### config.mk
export PLATFORM = asap7
export DESIGN_NAME = lp805x_ntmr_sched
export DESIGN_NICKNAME = d
export VERILOG_FILES = /design/src/rtl/lp805x_ntmr_sched.sv
export SDC_FILE = /design/constraint.sdc
export NUM_CORES = 1
export LEC_CHECK = 0
export BUFFER_PORTS_ARGS = -buffer_cell BUFx2_ASAP7_75t_R
export CAP_MARGIN = 20
export CORE_MARGIN = 2
export CORE_UTILIZATION = 50
export CORNER = BC
export CTS_BUF_LIST = BUFx2_ASAP7_75t_R BUFx4_ASAP7_75t_R BUFx8_ASAP7_75t_R
export DETAILED_ROUTE_END_ITERATION = 8
export PLACE_DENSITY = 0.75
export SLEW_MARGIN = 20
export SYNTH_ARGS = -nofsm -noshare
export SYNTH_HDL_FRONTEND = slang
export SYNTH_SLANG_ARGS = --single-unit
### constraint.sdc
# times in ps, capacitances in fF
create_clock -name clk -period 316 [get_ports clk]
set_clock_uncertainty 5 [all_clocks]
set_input_delay 15.8 -clock clk [delete_from_list [all_inputs] [get_ports clk]]
set_output_delay 15.8 -clock clk [all_outputs]
set_load 5 [all_outputs]
### src/rtl/lp805x_ntmr_sched.sv
// lp805x_ntmr_sched: round-robin sharing of one lp805x new-timer among NCH one-shot delay requesters
module lp805x_ntmr_sched #(
  parameter int          NCH      = 4,
  parameter logic [2:0]  PRESC    = 3'b000,
  parameter logic [7:0]  ADDR_TH  = 8'hC5,
  parameter logic [7:0]  ADDR_TL  = 8'hC4,
  parameter logic [7:0]  ADDR_CTR = 8'hC3
) (
  input  logic              clk,
  input  logic              rst,
  input  logic [NCH-1:0]    req,
  input  logic [16*NCH-1:0] delay,
  input  logic              abort,
  output logic [NCH-1:0]    ack,
  output logic [NCH-1:0]    done,
  output logic              aborted,
  output logic              busy,
  output logic              tmr_wr,
  output logic [7:0]        tmr_addr,
  output logic [7:0]        tmr_data,
  input  logic              tmr_wrdy,
  input  logic              tmr_ovf
);
  localparam int PW = $clog2(NCH);
  localparam logic [2:0] IDLE = 3'd0, LDH = 3'd1, LDL = 3'd2, START = 3'd3,
                         WAIT = 3'd4, STOP = 3'd5, FIN = 3'd6;
  localparam logic [NCH-1:0] ONE = {{(NCH-1){1'b0}}, 1'b1};
  logic [2:0]     state_q, state_d;
  logic [PW-1:0]  ptr_q, ptr_d, g_q, g_d;
  logic [15:0]    load_q, load_d;
  logic           ovf_q;
  logic           abrt_q, abrt_d;
  logic [NCH-1:0] done_q, done_d;
  logic           aborted_q, aborted_d;
  logic [PW-1:0]  lo, hi, win;
  logic           any_req, hit, grant, abort_now, pend, ovf_rise;
  logic [15:0]    dly_w;
  // lowest requester at or above ptr wins, else lowest overall (wrap)
  always_comb begin
    lo = '0;
    hi = '0;
    any_req = 1'b0;
    hit = 1'b0;
    for (int i = NCH-1; i >= 0; i--) begin
      if (req[i]) begin
        lo = PW'(i);
        any_req = 1'b1;
      end
      if (req[i] && PW'(i) >= ptr_q) begin
        hi = PW'(i);
        hit = 1'b1;
      end
    end
    win = hit ? hi : lo;
  end
  assign dly_w     = delay[{win, 4'd0} +: 16];
  assign grant     = state_q == IDLE && any_req;
  assign abort_now = abort && state_q inside {LDH, LDL, START, WAIT};
  assign pend      = abrt_q || abort_now;
  assign ovf_rise  = tmr_ovf && !ovf_q;
  always_comb begin
    state_d = state_q;
    case (state_q)
      IDLE:    state_d = any_req ? (dly_w == 16'h0000 ? FIN : LDH) : IDLE;
      LDH:     state_d = tmr_wrdy ? (pend ? STOP : LDL) : LDH;
      LDL:     state_d = tmr_wrdy ? (pend ? STOP : START) : LDL;
      START:   state_d = tmr_wrdy ? (pend ? STOP : WAIT) : START;
      WAIT:    state_d = (pend || ovf_rise) ? STOP : WAIT;
      STOP:    state_d = tmr_wrdy ? FIN : STOP;
      default: state_d = IDLE;
    endcase
  end
  always_comb begin
    ptr_d     = grant ? (int'(win) == NCH-1 ? '0 : win + 1'b1) : ptr_q;
    g_d       = grant ? win : g_q;
    load_d    = grant ? 16'h0000 - dly_w : load_q;
    abrt_d    = (state_q == IDLE || state_q == FIN) ? 1'b0 : pend;
    done_d    = state_q == FIN ? ONE << g_q : '0;
    aborted_d = state_q == FIN && abrt_q;
  end
  always_ff @(posedge clk) begin
    if (rst) begin
      state_q   <= IDLE;
      ptr_q     <= '0;
      g_q       <= '0;
      load_q    <= '0;
      ovf_q     <= 1'b0;
      abrt_q    <= 1'b0;
      done_q    <= '0;
      aborted_q <= 1'b0;
    end else begin
      state_q   <= state_d;
      ptr_q     <= ptr_d;
      g_q       <= g_d;
      load_q    <= load_d;
      ovf_q     <= tmr_ovf;
      abrt_q    <= abrt_d;
      done_q    <= done_d;
      aborted_q <= aborted_d;
    end
  end
  // write port is a pure function of state, so a stalled write holds by construction
  always_comb begin
    tmr_wr   = state_q inside {LDH, LDL, START, STOP};
    tmr_addr = state_q == LDH ? ADDR_TH :
               state_q == LDL ? ADDR_TL :
               (state_q == START || state_q == STOP) ? ADDR_CTR : 8'h00;
    tmr_data = state_q == LDH ? load_q[15:8] :
               state_q == LDL ? load_q[7:0] :
               state_q == START ? {PRESC, 5'b10010} :
               state_q == STOP ? {PRESC, 5'b00000} : 8'h00;
  end
  assign ack     = (grant && !rst) ? ONE << win : '0;
  assign done    = done_q;
  assign aborted = aborted_q;
  assign busy    = state_q != IDLE;
endmodule

==> results of run 1 <==
-- power breakdown --
group / switching (uW) / total [uW] / internal [uW]
Clock: 54.5 / 93.0 / 38.5
Combinational: 497 / 913 / 416
Sequential: 45.0 / 284 / 239
-- state kept, by name, summed over array words and instances (netlist names) --
register	count
aborted	1
done	4
ovf_q	1
load_q	16
state_q	3
abrt_q	1
g_q	2
ptr_q	2
-- worst register-to-register path, delay by kind of cell (launching register included) --
| kind | cells | stage delay, ps |
|---|---|---|
| AO/OA/AOI/OAI | 5 | 117 |
| AND/OR/NAND/NOR | 2 | 83 |
| buffers and inverters | 2 | 47 |
| flip-flops | 1 | 44 |
-- cells by family after synthesis --
group | share of synthesized area
AOI/OAI and AO/OA | 0.4537
xor gates and xnor gates | 0.02173
adders and majority gates | 0.002963
buffers and inverters | 0.09055
DFF | 0.1976
other | 0.0009878
and+or+nand+nor | 0.2325
-- per-layer routing --
metal  vias up  part of all wire  GRT usage
M7           -                 0          0
M6           0                 0          0
M5           0             0.042    0.01897
M4          51              0.14    0.04345
M3         246              0.44     0.1311
M2        1923              0.38     0.1540
M1        1480                 -          -
-- cell type report --
| class | instances | area, um2 |
|---|---|---|
| multi-input combinational | 261 | 31.48 |
| clock inverter | 2 | 0.1458 |
| clock buffer | 6 | 0.5395 |
| timing repair buffer | 112 | 8.427 |
| inverter | 23 | 1.021 |
| fill | 488 | 33.29 |
| sequential | 30 | 8.748 |
| tie | 3 | 0.1312 |
| tap | 68 | 1.983 |
-- through the flow --
stage / worst slack (ps) / instance area [um2] / utilization / cells / hold slack (ps)
final: 13.39 / 52.47 / 0.6119 / 505 / 3.604
after CTS: 16.90 / 52.47 / 0.6119 / 505 / 3.293
after global placement: 22.06 / 51.64 / 0.6022 / 495 / 26.81
after detailed placement: 16.81 / 51.64 / 0.6022 / 495 / 26.47
after global routing: 4.554 / 52.47 / 0.6119 / 505 / 4.516
after floorplan: 34.53 / 44.37 / - / 352 / 12.95
-- repair_timing --
item	4_1_cts	5_1_grt
setup endpoints to repair	0	0
setup buffers	0	0
gates resized for setup	0	0
hold endpoints to repair	1	0
hold buffers	2	0
-- cell usage in the layout, fill, tap and decap left out, drive strengths merged, types with 4 or more instances in the layout --
cell type,n
BUF,118
OA211,35
DFFHQN,30
AND2,27
AO211,27
INV,25
NAND2,21
AND3,19
AO21,18
NOR2,17
OR3,12
OA21,11
OAI22,8
AO221,8
OAI21,7
AND4,7
AO22,7
XNOR2,6
AOI22,5
AOI21,4
AOI211,4
-- how the worst max path moves through the flow --
stage | cells after the start | slack, ps | endpoint
global route | 9 | 5 | state_q[1]
finish | 9 | 13 | state_q[1]
global placement | 9 | 22 | state_q[1]
detailed placement | 9 | 17 | state_q[1]
floorplan | 11 | 35 | state_q[1]
CTS | 9 | 17 | state_q[1]
==> out/qor.txt, run 1 <==
HP Class - in -> reg
Core ar. - 85.76 um2
synth top area cells - DFFHQNx1 (20%), AO211x2 (14%), OA211x2 (9.2%)
critical path endpoint category - flop
critical path class - reg -> reg
Layout Nets - 509
reg-to-reg setup timing slack - 13 ps
headroom to the max-slew limit - 0.6619
Worst Path Buf+Inv - 2
Reg2Reg Launch Point - ptr_q[1]
critical path startpoint - ptr_q[1]
post-synthesis cell area - 44.28 um2
vias per std cell - 7.327
GRT overflow - 0
reg2reg path depth - 9
DRC errors left - 0
CP Data Arrival Time - 328 ps
#FFs+latches synth - 30
cell count after synthesis - 350
cell taking the most area after synthesis - DFFHQNx1
CP peak stage delay - 46 ps
CP Max Fanout - 25
Initial Utilization - 0.5163
fin crit share - 0.9576
final wirelength - 1075 um
largest net degree at the start of global routing - 29
n_diodes - 0
total CTS buffers - 5
detailed-router iteration count before antenna repair - 2
Hold EP - load_q[3]
top-area cell type share of the netlist area - 0.1976
RSZ-0062 raised after global routing - no
via count - 3,700
Sink Count - 30
VDD IR max - 7590 uV
P_leak - 0.02906 uW
Reg-to-Reg End - state_q[1]
port buffer count - 96
Die Span Y - 13.41 um
proportion of layout cells with a drive suffix above 1 - 0.5400
setup total negative slack - 0 ps
die area - 179.8 um2
Tot GR Track Use - 0.07099
H-tree depth - 2
Main synth FF type - DFFHQNx1
Detailed Place HPWL - 899.9 um
vias in the first global route - 3,436
Routed Antenna Nets - 0
WP data required - 341 ps
DIE WIDTH - 13.41 um
first-pass GRT wire length - 1711 um
Synth async-reset ratio - 0
Std-Cell Rows - 34
routability cong. - 0.5663
hold path depth - 3
Peak Freq - 3.305 GHz
WL/cell - 2.129 um
minimum clock period - 302.6 ps
top cells by count, synth - OA211x2 (35), DFFHQNx1 (30), AND2x2 (27), AO211x2 (27), BUFx2 (25)
Max Buffers Root-to-Sink - 2
I/O Pins - 100
hold path start - rst
Synth cell types - 38
syn_area_per_cell - 0.1265 um2
Clock Latency Late Sink - 38 ps
Final Hold Vio Count - 0
Initial DRC Count - 92
final max-slew violation count - 0
clock-pin transition on the worst setup and hold timing paths - 24 ps
count leader, synth - OA211x2
crit start category - flop
top cell family by delay on the critical path - compound AO/OA/AOI/OAI gates
M3 WL post-DR - 469 um
M4 Wirelength - 152 um
status - finished, final reports clean
Crit-path slowest cell - AND4x1
worst-path cell chain - BUFx3 > AO21x1 > BUFx3 > OA211x2 > AO211x2 > AOI22x1 > AND4x1 > AND4x1 > AO22x2
Seq/Total Area, Yosys - 0.1976
M2 WL - 408 um
Root Buffer - BUFx2
CTS tree - built
worst slew pin tran - 108.2 ps
# Max-Cap Violations - 0
Layout area overhead - 18.51%
pwr dens - 24,580 mW/mm2
Power Total - 1290 uW
Yosys Warn Count - 1
Final setup viols - 0
(Power assumes the default switching activity.)
==> run 2, diff against run 1 <==
--- a/config.mk
+++ b/config.mk
@@ -7,11 +7,13 @@
 export LEC_CHECK = 0
 export BUFFER_PORTS_ARGS = -buffer_cell BUFx2_ASAP7_75t_R
 export CAP_MARGIN = 20
-export CORE_MARGIN = 2
+export CORE_ASPECT_RATIO = 0.6
+export CORE_MARGIN = 1.5
 export CORE_UTILIZATION = 50
 export CORNER = BC
 export CTS_BUF_LIST = BUFx2_ASAP7_75t_R BUFx4_ASAP7_75t_R BUFx8_ASAP7_75t_R
 export DETAILED_ROUTE_END_ITERATION = 8
+export GPL_ROUTABILITY_DRIVEN = 0
 export PLACE_DENSITY = 0.75
 export SLEW_MARGIN = 20
 export SYNTH_ARGS = -nofsm -noshare
==> run 2 against run 1 <==
Compared with the run above:
- sequential cell count did not move
- total power rose by 2.1%
- cell area fell by 0.47%
- highest routed layer unchanged
- critical path type unchanged
- count of clock-buffer cells in the layout rose by 1
==> out/qor.txt, run 2 (same netlist as run 1, synthesis figures left out) <==
status - finished, final reports clean
reg2reg path depth - 10
proportion of layout cells with a drive suffix above 1 - 0.5390
fin crit share - 0.9658
M4 Wirelength - 140 um
sequential cell area - 8.748 um2
DRC errors left - 0
hold path depth - 3
final wirelength - 1125 um
filler instances - 464
minimum clock period - 305.2 ps
Initial DRC Count - 99
H-tree depth - 2
vias per std cell - 7.982
P_leak - 0.02939 uW
Sink Count - 30
Detailed Place HPWL - 934.2 um
Power Total - 1317 uW
Reg-to-Reg End - state_q[1]
Levels on crit path - 10
Final setup viols - 0
detailed-router iteration count before antenna repair - 4
setup total negative slack - 0 ps
Post-DP Area - 51.26 um2
WL/cell - 2.305 um
critical path endpoint category - flop
crit start category - flop
DIE WIDTH - 15.15 um
die area - 155.9 um2
M2 WL - 439 um
most common cell after layout, fill and taps aside - BUFx2
critical path startpoint - ptr_q[1]
post-cts sizing count - 0
worst-path cell chain - OAI21x1 > AO221x1 > BUFx6f > OAI21x1 > BUFx6f > AO211x2 > AOI22x1 > AND4x1 > AND4x1 > AO22x2
Clock Latency Late Sink - 41 ps
worst setup margin - 10.82 ps
# Max-Cap Violations - 0
Std-Cell Rows - 26
clock-pin transition on the worst setup and hold timing paths - 15 ps
commonest non-fill, non-tap cells in the layout - BUFx2 (99), OA211x2 (35), DFFHQNx1 (30), AND2x2 (27), AO211x2 (27)
first-pass GRT wire length - 1747 um
Initial Utilization - 0.5215
I/O Pins - 100
Layout area overhead - 17.95%
# placed instances - 478
pwr dens - 25,210 mW/mm2
Root Buffer - BUFx4
Layout Nets - 508
Die Span Y - 10.29 um
CP Data Arrival Time - 333 ps
WP data required - 344 ps
Peak Freq - 3.277 GHz
top cell family by delay on the critical path - compound AO/OA/AOI/OAI gates
Reg2Reg Launch Point - ptr_q[1]
final max-slew violation count - 0
final std cells w/o fill - 488
area of the multi-input gates - 31.48 um2
HP Class - in -> reg
Worst Setup EP - state_q[1]
Worst Path Buf+Inv - 2
n_diodes - 0
CTS tree - built
Max Buffers Root-to-Sink - 2
largest net degree at the start of global routing - 29
port buffer count - 96
GRT overflow - 0
RSZ-0062 raised after global routing - no
headroom to the max-slew limit - 0.6409
fin area - 52.23 um2
Final Hold Vio Count - 0
reg-to-reg setup timing slack - 11 ps
CP Max Fanout - 28
Routed Antenna Nets - 0
M3 WL post-DR - 483 um
Largest register FFs - 16
VDD IR max - 7054 uV
worst slew pin tran - 114.9 ps
Tot GR Track Use - 0.08481
vias in the first global route - 3,451
Crit-path slowest cell - DFFHQNx1
via count - 3,895
CP peak stage delay - 51 ps
Core ar. - 84.91 um2
pre-CTS WS - 13.03 ps
Most flops, register - load_q
critical path class - reg -> reg
total CTS buffers - 5
run 2: metrics by stage:
step	hold WS [ps]	utilization
final	3.533	0.6150
after global routing	3.280	0.6150
after CTS	2.755	0.6150
after detailed placement	26.28	0.6037
after global placement	26.36	0.6037
after floorplan	12.95	-
run 2: how the worst min path moves through the flow:
stage                   from  slack (ps)    endpoint
floorplan            tmr_ovf          13       ovf_q
global placement     tmr_ovf          26       ovf_q
detailed placement   tmr_ovf          26       ovf_q
CTS                    abort           3      abrt_q
global route        tmr_wrdy           3  state_q[1]
finish                   rst           4   load_q[3]
run 2: worst register-to-register path, stage delays in order, from the launching register on:
cell and delay (ps):
DFFHQNx1 51, OAI21x1 10, AO221x1 18, BUFx6f 19, OAI21x1 15, BUFx6f 21
AO211x2 38, AOI22x1 15, AND4x1 46, AND4x1 37, AO22x2 21
run 2: area by class of cell:
cell class | instances | area share
inverters | 23 | 0.01954
tie cells | 3 | 0.002513
multi-input cells | 261 | 0.6027
repair buffers | 111 | 0.1630
well taps | 52 | 0.02903
clock inverters | 1 | 0.001117
flip-flops and latches | 30 | 0.1675
clock buffers | 7 | 0.01452
run 2: what timing repair did:
action                    in CTS  in global routing
hold endpoints to repair       1                  0
hold buffers                   2                  0
setup buffers                  0                  0
run 2: power breakdown:
part	leakage (uW)	total [uW]	internal, uW	switching (uW)
clock network	0.000609	107	56.9	49.7
logic	0.0239	925	417	507
registers	0.00486	285	240	45.1
total	0.0294	1320	715	602
run 2: layer usage:
layer  vias up  GRT usage  share of wire
M5           0    0.02553          0.055
M2        2032     0.2009           0.39
M7           -          0              0
M3         310     0.1463           0.43
M1        1478          -              -
M4          75    0.04302           0.12
M6           0          0              0
==> run 3, diff against run 2 <==
--- a/config.mk
+++ b/config.mk
@@ -7,7 +7,6 @@
 export LEC_CHECK = 0
 export BUFFER_PORTS_ARGS = -buffer_cell BUFx2_ASAP7_75t_R
 export CAP_MARGIN = 20
-export CORE_ASPECT_RATIO = 0.6
 export CORE_MARGIN = 1.5
 export CORE_UTILIZATION = 50
 export CORNER = BC
==> constraint.sdc (replaced) <==
# times in ps, capacitances in fF
create_clock -name clk -period 350 [get_ports clk]
set_clock_uncertainty 5 [all_clocks]
set_input_delay 17.5 -clock clk [delete_from_list [all_inputs] [get_ports clk]]
set_output_delay 17.5 -clock clk [all_outputs]
set_load 5 [all_outputs]
==> run 3 against run 2 <==
Compared with the run above:
- the run now ends with hold timing unresolved
- clock power down 22%
- worst setup slack better by 29 ps
- worst hold slack worse by 3.6 ps
- first-iteration DRC count down 24%
- sequential cell count unchanged
- core utilization down 1.4 points
- count of clock-buffer cells in the layout down 1
- sequential power down 7%
- total power down 13%
- die area down 1.2%
- global-route usage down 0.94 points
==> out/qor.txt, run 3 (same netlist as run 1, synthesis figures left out) <==
Layout area overhead - 17.12%
clock-pin transition on the worst setup and hold timing paths - 24 ps
Peak Freq - 3.219 GHz
WL/cell - 1.974 um
Setup Buffers After CTS - 0
Detailed Place HPWL - 820.3 um
Power Total - 1148 uW
headroom to the max-slew limit - 0.6456
CP Max Fanout - 26
setup total negative slack - 0 ps
worst slew pin tran - 113.4 ps
failing checks - hold timing
first-pass GRT wire length - 1537 um
# Max-Cap Violations - 0
crit start category - flop
most common cell after layout, fill and taps aside - BUFx2
detailed-router iteration count before antenna repair - 4
final max-slew violation count - 0
Final Hold Vio Count - 1
DRC errors left - 0
Final setup viols - 0
Most flops, register - load_q
Sink Count - 30
DIE WIDTH - 12.41 um
Tot GR Track Use - 0.07542
via count - 3,591
WP data required - 375 ps
P_leak - 0.02842 uW
Crit-path slowest cell - DFFHQNx1
pwr dens - 22,130 mW/mm2
Die Span Y - 12.41 um
port buffer count - 96
proportion of layout cells with a drive suffix above 1 - 0.5326
I/O Pins - 100
fin crit share - 0.8876
vias per std cell - 7.211
Largest register FFs - 16
die area - 154.0 um2
post-cts sizing count - 0
GRT overflow - 0
Routed Antenna Nets - 0
VDD IR max - 7511 uV
CP Data Arrival Time - 335 ps
Most Frequent Cell on Critical Path - AND4x1
worst-path cell chain - OAI21x1 > AO221x1 > BUFx3 > OA211x2 > AO211x2 > AOI22x1 > AND4x1 > AND4x1 > AO22x2
H-tree depth - 2
largest net degree at the start of global routing - 27
CTS Hold Bufs - 2
Max Buffers Root-to-Sink - 2
reg-to-reg setup timing slack - 39 ps
CP peak stage delay - 55 ps
hold path depth - 2
vias in the first global route - 3,263
Hold EP - load_q[3]
commonest non-fill, non-tap cells in the layout - BUFx2 (103), OA211x2 (35), DFFHQNx1 (30), AND2x2 (27), AO211x2 (27)
total CTS buffers - 5
Initial DRC Count - 75
hold path start - rst
top cell family by delay on the critical path - compound AO/OA/AOI/OAI gates
Std-Cell Rows - 34
minimum clock period - 310.7 ps
HP Class - in -> reg
Reg2Reg Launch Point - ptr_q[1]
CTS tree - built
critical path endpoint category - flop
Reg-to-Reg End - state_q[1]
Initial Utilization - 0.5133
final wirelength - 983 um
n_diodes - 0
Root Buffer - BUFx2
Core ar. - 86.26 um2
Clock Latency Late Sink - 38 ps
critical path class - reg -> reg
status - complete, but fails checks
worst hold margin - -0.09602 ps
RSZ-0062 raised after global routing - no
Layout Nets - 502
Worst Path Buf+Inv - 1
reg2reg path depth - 9
[run 3: cell types whose count changed in the layout (fill, tap and decap cells not counted), sizes merged]
cell,previous run,this run
BUF,118,111
INV,24,25
[run 3: final cells by class]
cell class,instances,area [um2]
Clock buffer,6,0.5395
Clock inverter,2,0.1458
Fill cell,482,34.39
Inverter,23,1.021
Multi-Input combinational cell,261,31.48
Sequential cell,30,8.748
Tap cell,68,1.983
Tie cell,3,0.1312
Timing Repair Buffer,105,7.815
[run 3: report_power, final]
group	total (uW)	switching, uW	leakage, uW	internal [uW]
Combinational	798	433	0.0231	365
Clock	83.6	48.9	0.000468	34.8
Sequential	266	50.2	0.00486	216
Total	1150	532	0.0284	615
[run 3: worst max-delay path by stage]
| stage | cells past startpoint | endpoint | start |
|---|---|---|---|
| finish | 9 | state_q[1] | ptr_q[1] |
| global route | 9 | state_q[1] | ptr_q[1] |
| CTS | 9 | state_q[1] | ptr_q[1] |
| detailed placement | 9 | state_q[2] | ptr_q[1] |
| global placement | 9 | state_q[2] | ptr_q[1] |
| floorplan | 11 | state_q[1] | ptr_q[1] |
[run 3: layer usage]
layer / track usage / wire length, um
M4: 0.03641 / 132
M7: 0 / 0
M3: 0.1351 / 421
M2: 0.1748 / 382
M5: 0.02399 / 46
M6: 0 / 0
[run 3: through the flow]
stage | worst slack [ps] | instance area (um2) | cells | util
after floorplan | 68.53 | 44.37 | 352 | -
after global placement | 46.73 | 51.03 | 488 | 0.5916
after detailed placement | 41.35 | 51.03 | 488 | 0.5916
after CTS | 42.35 | 51.86 | 498 | 0.6013
after global routing | 28.17 | 51.86 | 498 | 0.6013
final | 39.33 | 51.86 | 498 | 0.6013
